$ cat config.mk
export PLATFORM = asap7
export DESIGN_NAME = conv_result_streamer
export DESIGN_NICKNAME = d
export VERILOG_FILES = /design/src/rtl/conv_pkg.sv /design/src/rtl/rise_det.sv /design/src/rtl/conv_result_streamer.sv
export SDC_FILE = /design/constraint.sdc
export NUM_CORES = 1
export LEC_CHECK = 0
export ABC_AREA = 0
export BUFFER_PORTS_ARGS = -buffer_cell BUFx2_ASAP7_75t_R
export CAP_MARGIN = 20
export CORE_MARGIN = 1.5
export CORE_UTILIZATION = 60
export CORNER = BC
export DETAILED_ROUTE_END_ITERATION = 16
export GPL_ROUTABILITY_DRIVEN = 1
export PLACE_DENSITY = 0.95
export SLEW_MARGIN = 20
export SYNTH_ARGS = -nofsm -noshare
export SYNTH_HDL_FRONTEND = slang
export SYNTH_SLANG_ARGS = --single-unit
export TNS_END_PERCENT = 50
$ cat constraint.sdc
# times in ps, capacitances in fF
create_clock -name clk -period 510 [get_ports clk]
set_clock_uncertainty 5 [all_clocks]
set_input_delay 102 -clock clk [delete_from_list [all_inputs] [get_ports clk]]
set_output_delay 102 -clock clk [all_outputs]
set_load 5 [all_outputs]
$ cat src/rtl/conv_pkg.sv
// Shared geometry and state encoding for the conv result path.
package conv_pkg;
  localparam int OUT_H = 6;
  localparam int OUT_W = 6;
  localparam int OUT_C = 3;
  localparam int DW    = 8;
  localparam int N     = OUT_H * OUT_W * OUT_C;
  localparam int IDX_W = $clog2(N);

  typedef enum logic {ST_IDLE, ST_SEND} state_e;
endpackage

$ cat src/rtl/rise_det.sv
// Rising-edge detector: one history flop plus an AND. A level already high at reset
// release counts as a rise because the history flop resets low.
module rise_det (
  input  logic clk,
  input  logic rst_n,
  input  logic i_sig,
  output logic o_rise
);
  logic r_q;

  always_ff @(posedge clk or negedge rst_n) begin
    if (!rst_n) r_q <= 1'b0;
    else        r_q <= i_sig;
  end

  assign o_rise = i_sig & ~r_q;
endmodule

$ cat src/rtl/conv_result_streamer.sv
// Captures one conv_module result frame on each conv_vld rise and streams it out
// byte by byte on a valid/ready port, index 0 first.
module conv_result_streamer
  import conv_pkg::*;
(
  input  logic                 clk,
  input  logic                 rst_n,
  input  logic                 conv_vld,
  input  logic [N*DW-1:0]      conv_lin,
  output logic [DW-1:0]        m_data,
  output logic [IDX_W-1:0]     m_idx,
  output logic                 m_valid,
  input  logic                 m_ready,
  output logic                 m_last,
  output logic                 busy,
  output logic                 ovf_err
);
  state_e                  r_state;
  logic [N-1:0][DW-1:0]    r_shadow;
  logic [IDX_W-1:0]        r_idx;
  logic                    r_ovf;
  logic                    w_rise;
  logic                    w_fire;
  logic                    w_is_last;

  rise_det u_rise (
    .clk    (clk),
    .rst_n  (rst_n),
    .i_sig  (conv_vld),
    .o_rise (w_rise)
  );

  assign w_is_last = (r_idx == IDX_W'(N-1));
  assign w_fire    = m_valid & m_ready;

  always_ff @(posedge clk or negedge rst_n) begin
    if (!rst_n) begin
      r_state  <= ST_IDLE;
      r_shadow <= '0;
      r_idx    <= '0;
      r_ovf    <= 1'b0;
    end else begin
      case (r_state)
        ST_IDLE: begin
          if (w_rise) begin
            r_shadow <= conv_lin;
            r_idx    <= '0;
            r_state  <= ST_SEND;
          end
        end
        ST_SEND: begin
          if (w_fire && w_is_last) begin
            // A rise landing on the final handshake chains the next frame with no bubble.
            if (w_rise) begin
              r_shadow <= conv_lin;
              r_idx    <= '0;
            end else begin
              r_state  <= ST_IDLE;
            end
          end else begin
            if (w_fire) r_idx <= r_idx + 1'b1;
            if (w_rise) r_ovf <= 1'b1;
          end
        end
        default: r_state <= ST_IDLE;
      endcase
    end
  end

  // Outputs come straight from registered state/idx, so m_ready never reaches m_valid.
  assign m_valid = (r_state == ST_SEND);
  assign busy    = (r_state == ST_SEND);
  assign m_last  = m_valid & w_is_last;
  assign m_data  = r_shadow[r_idx];
  assign m_idx   = r_idx;
  assign ovf_err = r_ovf;
endmodule

$ cat asap7_excerpts/config.mk
# Some lines of asap7/config.mk
# The design's config.mk overrides what is set with ?=.
export DONT_USE_CELLS          = *x1p*_ASAP7* *xp*_ASAP7*
export DONT_USE_CELLS          += SDF* ICG*
export PLACE_DENSITY ?= 0.60
export MIN_ROUTING_LAYER       ?= M2
export MIN_CLK_ROUTING_LAYER   ?= M4
export MAX_ROUTING_LAYER       ?= M7
$ cat asap7_excerpts/tech.lef
# Some lines of asap7/lef/asap7_tech_1x_201209.lef
LAYER M2
  TYPE ROUTING ;
  DIRECTION HORIZONTAL ;
  WIDTH 0.018 ;
  PITCH 0.045 0.036 ;
END M2
LAYER M3
  TYPE ROUTING ;
  DIRECTION VERTICAL ;
  PITCH 0.036 ;
  WIDTH 0.018 ;
END M3
LAYER M4
  TYPE ROUTING ;
  DIRECTION HORIZONTAL ;
  PITCH 0.048 ;
  WIDTH 0.024 ;
END M4
LAYER M5
  TYPE ROUTING ;
  DIRECTION VERTICAL ;
  PITCH 0.048 ;
  WIDTH 0.024 ;
END M5
LAYER M6
  TYPE ROUTING ;
  DIRECTION HORIZONTAL ;
  PITCH 0.064 ;
  WIDTH 0.032 ;
END M6
LAYER M7
  TYPE ROUTING ;
  DIRECTION VERTICAL ;
  PITCH 0.064 ;
  WIDTH 0.032 ;
  TYPE ROUTING ;
  DIRECTION VERTICAL ;
END M7
# Some lines of asap7/lef/asap7sc7p5t_28_R_1x_220121a.lef
SITE asap7sc7p5t
  CLASS CORE ;
  SIZE 0.054 BY 0.270 ;
END asap7sc7p5t
$ cat asap7_excerpts/setRC.tcl
# Some lines of asap7/setRC.tcl
# Resistance in kohm and capacitance in fF, per um of wire. Final timing uses extracted values instead.
set_layer_rc -layer M2 -resistance 4.62311E-02 -capacitance 1.84542E-01
set_layer_rc -layer M3 -resistance 3.63251E-02 -capacitance 1.53955E-01
set_layer_rc -layer M4 -resistance 2.03083E-02 -capacitance 1.89434E-01
set_layer_rc -layer M5 -resistance 1.93005E-02 -capacitance 1.71593E-01
set_layer_rc -layer M6 -resistance 1.18619E-02 -capacitance 1.76146E-01
set_layer_rc -layer M7 -resistance 1.25311E-02 -capacitance 1.47030E-01
set_wire_rc -signal -resistance 3.23151E-02 -capacitance 1.73323E-01
set_wire_rc -clock -resistance 5.13971E-02 -capacitance 1.44549E-01
$ cat asap7_excerpts/cells.lib
/* Parts of the Liberty data used for synthesis and timing (excerpt, values as in the source). It
   holds, for a selection of cell families, the type with the most instances after synthesis of the
   first run. It also covers part of the worst setup path after synthesis of the first run. Delay
   tables are given for some arcs of that path, cut to the rows and columns near its slews and
   loads. All files have the units and conditions of the first. Other cells, attributes and tables
   are omitted. */
/* asap7/lib/NLDM/asap7sc7p5t_AO_RVT_FF_nldm_211120.lib.gz */
library (asap7sc7p5t_AO_RVT_FF_nldm_211120) {
  delay_model : table_lookup;
  capacitive_load_unit (1,ff);
  leakage_power_unit : "1pW";
  time_unit : "1ps";
  voltage_unit : "1V";
  nom_temperature : 0;
  nom_voltage : 0.77;
  operating_conditions (PVT_0P77V_0C) {
    process : 1;
    temperature : 0;
    voltage : 0.77;
  }
  cell (AO21x1_ASAP7_75t_R) {
    area : 0.08748;
    leakage_power () {
      value : 82.0151;
    }
    pin (Y) {
      direction : output;
      function : "(A1 * A2) + (B)";
      max_capacitance : 46.08;
    }
    pin (A1) {
      direction : input;
      capacitance : 0.620008;
    }
    pin (A2) {
      direction : input;
      capacitance : 0.634173;
    }
    pin (B) {
      direction : input;
      capacitance : 0.634463;
    }
  }
}
/* asap7/lib/NLDM/asap7sc7p5t_INVBUF_RVT_FF_nldm_220122.lib.gz */
library (asap7sc7p5t_INVBUF_RVT_FF_nldm_211120) {
  lu_table_template (delay_template_7x7_x1) {
    variable_1 : input_net_transition;
    variable_2 : total_output_net_capacitance;
  }
  cell (BUFx2_ASAP7_75t_R) {
    area : 0.0729;
    leakage_power () {
      value : 86.9786;
    }
    pin (Y) {
      direction : output;
      function : "A";
      max_capacitance : 92.16;
      timing () {
        related_pin : "A";
        timing_sense : positive_unate;
        timing_type : combinational;
        cell_fall (delay_template_7x7_x1) {
          index_1 ("10, 20, 40");
          index_2 ("5.76, 11.52, 23.04");
          values ( \
            "21.0313, 27.9712, 41.4448", \
            "24.1683, 31.066, 44.5322", \
            "29.1814, 36.1697, 49.6531" \
          );
        }
      }
    }
    pin (A) {
      direction : input;
      capacitance : 0.577042;
    }
  }
}
/* asap7/lib/NLDM/asap7sc7p5t_OA_RVT_FF_nldm_211120.lib.gz */
library (asap7sc7p5t_OA_RVT_FF_nldm_211120) {
  lu_table_template (delay_template_7x7_x1) {
    variable_1 : input_net_transition;
    variable_2 : total_output_net_capacitance;
  }
  cell (OA211x2_ASAP7_75t_R) {
    area : 0.11664;
    pin (Y) {
      direction : output;
      function : "(A1 * B * C) + (A2 * B * C)";
      max_capacitance : 92.16;
      timing () {
        related_pin : "A2";
        timing_sense : positive_unate;
        timing_type : combinational;
        cell_fall (delay_template_7x7_x1) {
          index_1 ("10, 20, 40");
          index_2 ("1.44, 2.88, 5.76");
          values ( \
            "23.5575, 26.3436, 30.8953", \
            "26.6167, 29.4031, 33.9049", \
            "32.2548, 35.0184, 39.5436" \
          );
        }
      }
    }
    pin (A1) {
      direction : input;
      capacitance : 0.541166;
    }
    pin (A2) {
      direction : input;
      capacitance : 0.570419;
    }
    pin (B) {
      direction : input;
      capacitance : 0.437017;
    }
    pin (C) {
      direction : input;
      capacitance : 0.447261;
    }
  }
}
/* asap7/lib/NLDM/asap7sc7p5t_SIMPLE_RVT_FF_nldm_211120.lib.gz */
library (asap7sc7p5t_SIMPLE_RVT_FF_nldm_250407) {
  lu_table_template (delay_template_7x7) {
    variable_1 : input_net_transition;
    variable_2 : total_output_net_capacitance;
  }
  cell (AND3x1_ASAP7_75t_R) {
    area : 0.08748;
    cell_leakage_power : 64.4823;
    leakage_power () {
      value : 64.4823;
    }
    pin (Y) {
      direction : output;
      function : "(A * B * C)";
      max_capacitance : 46.08;
    }
    pin (A) {
      direction : input;
      capacitance : 0.653322;
    }
    pin (B) {
      direction : input;
      capacitance : 0.612447;
    }
    pin (C) {
      direction : input;
      capacitance : 0.645417;
    }
  }
  cell (NOR2x1_ASAP7_75t_R) {
    area : 0.08748;
    cell_leakage_power : 45.8729;
    leakage_power () {
      value : 45.8729;
    }
    pin (Y) {
      direction : output;
      function : "(!A * !B)";
      max_capacitance : 46.08;
    }
    pin (A) {
      direction : input;
      capacitance : 1.08944;
    }
    pin (B) {
      direction : input;
      capacitance : 1.10419;
    }
  }
  cell (OR3x1_ASAP7_75t_R) {
    area : 0.08748;
    pin (Y) {
      direction : output;
      function : "(A) + (B) + (C)";
      max_capacitance : 46.08;
      timing () {
        related_pin : "C";
        timing_sense : positive_unate;
        timing_type : combinational;
        cell_fall (delay_template_7x7) {
          index_1 ("5, 10, 20");
          index_2 ("0.72, 1.44");
          values ( \
            "19.7481, 22.3152", \
            "20.6325, 23.1986", \
            "22.3352, 24.8895" \
          );
        }
      }
    }
    pin (A) {
      direction : input;
      capacitance : 0.653695;
    }
    pin (B) {
      direction : input;
      capacitance : 0.613187;
    }
    pin (C) {
      direction : input;
      capacitance : 0.646268;
    }
  }
}
/* asap7/lib/NLDM/asap7sc7p5t_SEQ_RVT_FF_nldm_220123.lib */
library (asap7sc7p5t_SEQ_RVT_FF_nldm_220123) {
  lu_table_template (delay_template_7x7) {
    variable_1 : input_net_transition;
    variable_2 : total_output_net_capacitance;
  }
  cell (DFFASRHQNx1_ASAP7_75t_R) {
    area : 0.37908;
    leakage_power () {
      value : 190.671;
    }
    pin (QN) {
      direction : output;
      function : "IQN";
      max_capacitance : 46.08;
      timing () {
        related_pin : "CLK";
        timing_sense : non_unate;
        timing_type : rising_edge;
        cell_fall (delay_template_7x7) {
          index_1 ("5, 10, 20");
          index_2 ("1.44, 2.88");
          values ( \
            "40.4407, 46.7566", \
            "41.9779, 48.2945", \
            "44.7739, 51.0991" \
          );
        }
      }
    }
    pin (CLK) {
      direction : input;
      capacitance : 0.503152;
    }
    pin (D) {
      direction : input;
      capacitance : 0.623429;
    }
    pin (RESETN) {
      direction : input;
      capacitance : 0.802909;
    }
    pin (SETN) {
      direction : input;
      capacitance : 1.16446;
    }
    ff (IQN,IQNN) {
      clear : "!SETN";
      clocked_on : "CLK";
      next_state : "!D";
      preset : "!RESETN";
    }
  }
}
# Word-level counts from Yosys, hierarchy flattened
# Cells that the tools add are included.
[op_classes]
eq_ne = 3
bitwise_logic = 6
mux = 12
order_cmp = 1
n_reduce_logical = 2
add_sub_neg = 1
[op_table]
columns = ["cell", "count"]
rows = [
  ["$mux 864", 2],
  ["$pmux 864 s2", 1],
  ["$bmux 8 s7", 1],
  ["$mux 7", 3],
  ["$pmux 7 s2", 1],
  ["$lt 7x8->1 const B", 1],
  ["$mux 8", 1],
  ["$add 7x1->7 const B", 1],
  ["$eq 7x7->1 const B", 1],
  ["$and 1x1->1", 3],
  ["$ne 3x1->1 const B", 1],
  ["$not 1->1", 3],
  ["$reduce_and 3->1", 1],
  ["$mux 1", 2],
  ["$ne 2x1->1 const B", 1],
  ["$pmux 1 s2", 1],
  ["$logic_and 1x1->1", 1],
]
[totals]
inputBits = 868
word_cells = 137
ff_bits = 874

# Depth between registers and ports, before layout
# Gate-level depths: netlist of the first run.
[logic_depth]
ltp_word = 5
depth_mapped = 10
depth_no_buf = 6

# Cells and area by module
# A second synthesis of the first run with hierarchy kept.
[unflattened]
cells_unflattened = 4621
hier_area_um2 = 658.710
[by_module_without_submodules]
columns = ["module", "area_per_inst_um2", "n_inst", "cells_each", "seq_area_each_um2"]
rows = [
  ["conv_result_streamer", 658.141, 1, 4618, 330.937],
  ["rise_det", 0.569, 1, 3, 0.379],
]

# Least setup slack after synthesis of the first run
# No wires, ideal clock.
[synth_timing]
path_type = "register -> output"
startpoint = "reg r_idx[0], in the netlist m_idx[0]"
endpoint = "out m_data[7]"
required_ps = 403.0
path_stages_with_launch = 9
n_path_buf = 3
arrival_time_ps = 253.0
slack_ps = 150.0
path_cell_list = "DFFASRHQNx1 -> BUFx2 -> BUFx2 -> BUFx2 -> OA211x2 -> OR3x1 -> OA211x2 -> OA33x2 -> OA33x2"
[synth_between]
elab_chain_cells = 2
[synth_rtl]
columns = ["item", "line_no", "rtl"]
rows = [
  ["from (decl)", "conv_result_streamer.sv:20", "logic [IDX_W-1:0] r_idx;"],
  ["from (signal assigned)", "conv_result_streamer.sv:61", "if (w_fire) r_idx <= r_idx + 1'b1;"],
  ["$bmux 8 s7", "conv_result_streamer.sv:74", "assign m_data = r_shadow[r_idx];"],
  ["$mux 8 (not written as such)", "conv_result_streamer.sv:74", ""],
  ["to (decl)", "conv_result_streamer.sv:10", "output logic [DW-1:0] m_data,"],
]
# Every way passes these cells. The select of a mux whose other input is x is not followed.

# Final worst setup path of the first run
[layout_timing]
startpoint = "reg r_idx[1], in the netlist m_idx[1]"
endpoint = "out m_data[7]"
# The elaborated chain is that of the path after synthesis.

# The excerpt's cells in the synthesized netlist of the first run
[synth_cells_by_type]
columns = ["cell", "count", "area_um2"]
rows = [
  ["AO21x1", 1111, 97.190],
  ["DFFASRHQNx1", 874, 331.316],
  ["NOR2x1", 592, 51.788],
  ["AND3x1", 359, 31.405],
  ["BUFx2", 350, 25.515],
  ["OA211x2", 242, 28.227],
  ["OR3x1", 63, 5.511],
  ["other types (22)", 1023, 84.272],
  ["total", 4614, 655.225],
]

# Cell delays on the worst setup path before layout of the first run
# No wires, ideal clock.
[synth_path_start]
path_type = "register -> output"
launch_clock_arrival_ps = 0.0
[synth_path_arcs]
columns = ["cell", "pins", "edges", "input_slew_ps", "fanout", "output_load_fF", "cell_delay_ps", "t_out_ps"]
rows = [
  ["DFFASRHQNx1", "CLK to QN", "rise to fall", 0.0, 3, 1.80, 40.5, 40.5],
  ["BUFx2", "A to Y", "fall to fall", 21.0, 10, 5.87, 24.6, 65.0],
  ["BUFx2", "A to Y", "fall to fall", 17.7, 10, 5.77, 23.5, 88.5],
  ["BUFx2", "A to Y", "fall to fall", 17.4, 10, 10.08, 28.5, 117.1],
  ["OA211x2", "A2 to Y", "fall to fall", 27.8, 1, 0.65, 27.3, 144.3],
  ["OR3x1", "C to Y", "fall to fall", 9.2, 1, 0.43, 19.5, 163.8],
  ["OA211x2", "B to Y", "fall to fall", 7.2, 1, 0.55, 24.5, 188.3],
  ["OA33x2", "A2 to Y", "fall to fall", 9.0, 1, 0.55, 28.0, 216.3],
  ["OA33x2", "A2 to Y", "fall to fall", 9.6, 1, 5.00, 36.7, 253.0],
]
[synth_capture]
arrival_time_ps = 253.0
required_ps = 403.0
slack_ps = 150.0

==> out/qor.yml, run 1 <==
status: "complete, no violations"
synth_top_area_frac: 0.506
cts_num_sinks: 874
start_kind: "flop"
dr_total_vias: 53500
cts-root-buf: "BUFx8"
grt_util_m4: 0.103
initial_core_util: 0.608
power_frac_clock: 0.192
end_kind: "output pin"
holdCritPathClass: "input pin to asynchronous set/reset pin"
core.rowCount: 121
syn_to_final_growth_pct: 17.9
r2r_end: "r_shadow[744]"
grtUsagem3: 0.356
hold_viol: 0
grt_overflow: 0
path_buf_inv: 4
p_leak_nw: 368
finalCritPeriodShare: 0.984
layoutNonFillerInstCount: 6491
drt-vias-per-instance: 8.24
worstPathRequired_ps: 403
fmax_mhz: 1990
tightest_slew_ps: 275
max_stage_delay_ps: 53
die_area_mm2: 0.00130
reg2reg_depth: 7
synthTopCellsByCount: "AO21x1 (1,111), DFFASRHQNx1 (874), NOR2x1 (592)"
gp_congestion: 0.634
reg2reg_slack_ps: 78
maxSlewViolCount: 0
clock_latency_ps: 81
use_m2: 0.389
cts_buffer_depth: 3
final_nets: 7019
hold_ws_ps: 13.6
ys_seq_area_frac: 0.506
ant_nets: 0
drive_above_1_share: 0.262
dr.pass1.iters: 5
synth_area_per_cell_um2: 0.142
crit_slowest_cell: "DFFASRHQNx1"
rr_startpoint: "m_idx[4]"
yosysTopAreaCell: "DFFASRHQNx1"
p_sw_frac: 0.376
n_antenna_cell: 0
power.density_mw_per_mm2: 12800
die_h_um: 36.0
cts_made_buffers: 45
setup-violations-final: 0
slew_headroom: 0.140
pwr-share-seq: 0.337
cap_violations: 0
p_int_w: 0.00619
arrival_ps: 395
pwr-share-comb: 0.471
netlist_instances: 4614
path_cells: "BUFx6f, BUFx3, BUFx6f, OA211x2, OR3x1, OA211x2, OA33x2, OA33x2, BUFx3"
drc: 0
clk_pin_slew_ps: 15
cts_tree: "built"
ys_seq_elements: 874
htreeDepth: 2
critPathTopFamily: "compound AO/OA/AOI/OAI gates"
ios: 887
drt_iter0_markers: 2343
post-synth-top-count-cell: "AO21x1"
grtUsageTotal: 0.184
synth_area_um2: 655
synthFlopType: "DFFASRHQNx1"
ys_types: 29
yosys_warnings: 1
finalCriticalPeriod_ps: 502
core_area_mm2: 0.00108
grt.busiest_layer: "M2"
vdd_drop_max_v: 0.00552
dp.cells: 6400
crit_type: "flop to output pin"
grt_pass1_vias: 46600
synthTopCellsByArea: "DFFASRHQNx1 (51%), AO21x1 (15%), NOR2x1 (7.9%), AND3x1 (4.8%), OA211x2 (4.3%)"
ys_async_sr_fraction: 1.00
crit_fanout: 45
grt_start_max_net_pins: 114
routedWlPerCell_um: 3.22
fill_cells: 4584
final_core_util: 0.717
hpwlAfterDp_mm: 15.6
grt_pass1_wl_mm: 29.4
port_buffers: 886
power.switching_w: 0.00373
routed_wl_mm: 20.9
die_x_um: 36.0
==> layout make-up <==
type	count	area (um^2)	area share
Tap cell	303	8.84	0.0114
Sequential cell	874	331	0.429
Clock buffer	70	17.6	0.0227
Inverter	341	15.0	0.0194
Timing Repair Buffer	1016	80.4	0.104
Multi-Input combinational cell	2999	280	0.362
Tie cell	874	38.2	0.0495
Clock inverter	14	1.47	0.00191
==> metrics by stage <==
| step | setup slack [ps] | setup TNS (ps) | cell area [um^2] | power, W |
|---|---|---|---|---|
| floorplan | 150 | 0 | 693 | 0.00699 |
| global placement | 63.4 | 0 | 751 | 0.00786 |
| detailed placement | 60.8 | 0 | 751 | 0.00792 |
| CTS | -0.269 | -0.269 | 771 | 0.00979 |
| global route | -0.279 | -0.279 | 772 | 0.0101 |
| finish | 8.04 | 0 | 772 | 0.00992 |
==> metal layers <==
metal,up-vias,part of all wire,wire length [um]
M7,-,0,0
M1,17800,-,-
M4,885,0.22,4670
M6,0,0.00081,17
M3,7074,0.47,9740
M5,26,0.062,1290
M2,27700,0.25,5180
==> sequential cells by signal, indices dropped and copies added (netlist names) <==
| register | cells |
|---|---|
| u_rise.r_q | 1 |
| r_shadow | 864 |
| m_idx | 7 |
| busy | 1 |
| ovf_err | 1 |
==> cell usage in the layout, fill, tap and decap left out, types with 3 or more instances in the layout <==
cell,instances
BUFx12,7
AO31x2,4
AO32x1,6
OA33x2,20
INVx3,5
NOR2x1,591
BUFx6f,45
OA211x2,242
TIEHIx1,874
AND3x1,359
BUFx16f,45
OA221x2,4
AOI22x1,32
AOI211x1,7
AO22x1,12
AND2x2,113
OAI21x1,7
OA222x2,12
XNOR2x2,4
AO221x1,6
INVx1,339
BUFx3,79
INVx4,6
OA21x2,104
BUFx2,894
AO21x1,1110
OR3x1,63
AND2x4,3
BUFx8,11
DFFASRHQNx1,874
NAND2x2,3
NAND2x1,282
AO222x2,8
==> repair_timing <==
action                     in CTS  in global routing
pin swaps                       0                  9
setup buffers                   2                  1
hold buffers                    0                  0
setup endpoints to repair       8                  8
gates resized for setup         6                 12
cloned                          0                  1
==> how the worst max path moves through the flow <==
stage,from,to,slack [ps],depth (start not counted)
floorplan,m_idx[0],m_data[7],150,8
global placement,m_idx[1],m_data[0],63,8
detailed placement,m_idx[1],m_data[0],61,8
CTS,m_idx[1],m_data[0],-0.3,7
global route,m_idx[1],m_data[7],-0.3,9
finish,m_idx[1],m_data[7],8,9
==> kinds of logic (layout without fill, tap and decap cells) <==
family,count (synthesis),count (layout),synth area share
flops,874,874,0.506
buf+inv,740,1441,0.0683
other cells,1,874,0.0000668
xor+xnor,4,4,0.000979
simple gates,1419,1419,0.189
compound gates,1576,1576,0.235
==> power groups by stage <==
stage / sequential (W) / clock [W] / combinational (W)
after detailed placement: 0.00339 / 0 / 0.00453
after global routing: 0.00336 / 0.00196 / 0.00479
after CTS: 0.00333 / 0.00188 / 0.00457
after global placement: 0.00338 / 0 / 0.00448
after floorplan: 0.00329 / 0 / 0.00370
final: 0.00334 / 0.00191 / 0.00468
Power figures use the tool's default switching activity.
==> run 2, diff against run 1 <==
CAP_MARGIN = default   (was 20)
CELL_PAD_IN_SITES_DETAIL_PLACEMENT = 1   (was default)
CELL_PAD_IN_SITES_GLOBAL_PLACEMENT = 1   (was default)
CORE_UTILIZATION = 49   (was 60)
==> run 2 against run 1 <==
  * The run now ends with setup timing unresolved
  * First-iteration DRC count is 20% lower
  * Total power increased by 1.9%
  * Hold slack lost 1.1 ps
  * Combinational power is 3% higher
  * Global-route usage shrank 1.1 points
  * Non-clock buffer count down 9
  * Final cell count is 0.37% higher
  * Sequential cell count is the same
  * Die area is 20% higher
  * Register-to-register slack got worse by 31 ps
==> out/qor.yml, run 2 (synthesis results as in run 1) <==
routed_wl_mm: 23.5  # +13%
holdCritPathClass: "input pin to flop"
power.density_mw_per_mm2: 13100  # +1.7%
crit_type: "flop to output pin"
routedWlPerCell_um: 3.61  # +12%
path_buf_inv: 3  # -1
drt-vias-per-instance: 8.24  # about the same
end_kind: "output pin"
n_antenna_cell: 0  # unchanged
pwr-share-seq: 0.328  # -0.009
crit_slowest_cell: "DFFASRHQNx1"
cts_buffer_depth: 3  # unchanged
drc: 0  # unchanged
cts-root-buf: "BUFx8"
maxSlewViolCount: 0  # unchanged
clock_latency_ps: 83  # +2 ps
port_buffers: 886  # unchanged
die_area_mm2: 0.00157  # +20%
p_leak_nw: 369  # +0.13%
setup_ws_ps: -13.3  # -21.3 ps
finalCriticalPeriod_ps: 523  # +21.3 ps
p_sw_frac: 0.385  # +0.00901
post-place-ws_ps: 73.6  # +12.8 ps
start_kind: "flop"
ios: 887  # unchanged
initial_core_util: 0.496  # -0.112
dr_total_vias: 53700  # +0.30%
hold_viol: 0  # unchanged
grt_overflow: 0  # unchanged
violations: "setup timing"
path_cells: "BUFx6f, BUFx12f, NAND2x1, OA21x2, OA222x2, OA211x2, OA33x2, OA33x2, BUFx2"
die_x_um: 39.6  # +9.8%
crit_fanout: 88  # +96%
grt_start_max_net_pins: 109  # -4.4%
drt_iter0_markers: 1866  # -20%
core_area_mm2: 0.00132  # +23%
cts_made_buffers: 46  # +2.2%
gp_congestion: 0.623  # -1.7%
hold_ws_ps: 12.5  # -1.13 ps
worstPathRequired_ps: 403  # about the same
pwr-share-comb: 0.477  # +0.006
rsz0062_at_grt: "false"
crit_top_cell: "OA33x2"
dr.pass1.iters: 4  # -1
syn_to_final_growth_pct: 18.2
htreeDepth: 2  # unchanged
largest_register_ff_count: 864  # unchanged
clk_pin_slew_ps: 27  # +11 ps
tightest_slew_ps: 249  # -26.5 ps
grt_pass1_vias: 48200  # +3.6%
slew_headroom: 0.223  # +0.0828
final_cell_mix: "AO21x1 (1,106), BUFx2 (883), DFFASRHQNx1 (874), TIEHIx1 (874), NOR2x1 (589)"
grt_pass1_wl_mm: 32.8  # +11%
setup-violations-final: 7  # +7
grtUsageTotal: 0.173  # -0.0106
finalCritPeriodShare: 1.03  # +0.0418
status: "finished with violations"
final_nets: 7011  # -0.11%
power.switching_w: 0.00389  # +4.4%
p_int_w: 0.00622  # +0.44%
core.rowCount: 134  # +11%
cap_violations: 0  # unchanged
hpwlAfterDp_mm: 17.6  # +13%
max_stage_delay_ps: 46  # -8 ps
critPathTopFamily: "compound AO/OA/AOI/OAI gates"
power_frac_clock: 0.195  # +0.003
vdd_drop_max_v: 0.00411  # -26%
cts_tree: "built"
die_h_um: 39.6  # +9.8%
drive_above_1_share: 0.262  # -0.000427
top_register: "r_shadow"
setup_tns_ps: -64.5  # -64.5 ps
ant_nets: 0  # unchanged
layout_commonest_cell: "AO21x1"
fmax_mhz: 1910  # -4.1%
cts_num_sinks: 874  # unchanged
arrival_ps: 416  # +21 ps
==> run 2: cell types whose count changed in the layout (fill, tap and decap cells not counted), moves of 4 or more <==
cell	before	now
AO21x1	1110	1106
AO21x2	1	5
INVx4	6	10
BUFx3	79	67
BUFx2	894	883
==> run 2: worst paths after layout <==
| path | startpoint | end | slack (ps) | cells past startpoint |
|---|---|---|---|---|
| worst max-delay path | m_idx[0] | m_data[1] | -13 | 9 |
| worst min-delay path | conv_vld | u_rise.r_q | 12 | 1 |
| worst max register to register | m_idx[0] | r_shadow[49] | 47 | 10 |
| worst min register to register | ovf_err | ovf_err | 43 | 2 |
| max in group asynchronous | rst_n | r_shadow[378] | 307 | 4 |
| min in group asynchronous | rst_n | r_shadow[634] | 33 | 2 |
==> run 2: metal layers <==
metal | vias up | track usage | wire, um
M3 | 5602 | 0.344 | 11100
M6 | 2 | 0.000781 | 20
M7 | - | 0 | 0
M1 | 17800 | - | -
M5 | 18 | 0.0581 | 1380
M2 | 29500 | 0.372 | 6700
M4 | 732 | 0.0796 | 4290
==> run 2: cell type report <==
class / instances / area [um^2]
clock buffer: 63 / 17.5
clock inverter: 21 / 3.02
tap: 336 / 9.80
fill: 9462 / 546
inverter: 341 / 15.0
multi-input combinational: 2999 / 280
sequential: 874 / 331
timing repair buffer: 1007 / 79.9
tie: 874 / 38.2
==> run 2: power groups by stage <==
stage | Combinational [W] | Sequential, W | Clock, W
after floorplan | 0.00370 | 0.00329 | 0
after CTS | 0.00470 | 0.00331 | 0.00196
after global routing | 0.00495 | 0.00334 | 0.00203
after global placement | 0.00460 | 0.00335 | 0
final | 0.00482 | 0.00332 | 0.00197
after detailed placement | 0.00465 | 0.00337 | 0
==> run 2: what timing repair did <==
action,CTS,global route
cloned,0,1
hold buffers,0,0
pin swaps,0,14
resized for setup,3,27
endpoints found under the hold margin,0,0
setup endpoints to repair,8,7
setup buffers,5,1
==> run 2: through the flow <==
step / total power (W) / utilization / cells / cell area [um^2]
floorplan: 0.00699 / - / 5487 / 693
global placement: 0.00796 / 0.569 / 6421 / 751
detailed placement: 0.00802 / 0.569 / 6421 / 751
CTS: 0.00998 / 0.585 / 6510 / 772
global route: 0.0103 / 0.586 / 6515 / 774
finish: 0.0101 / 0.586 / 6515 / 774
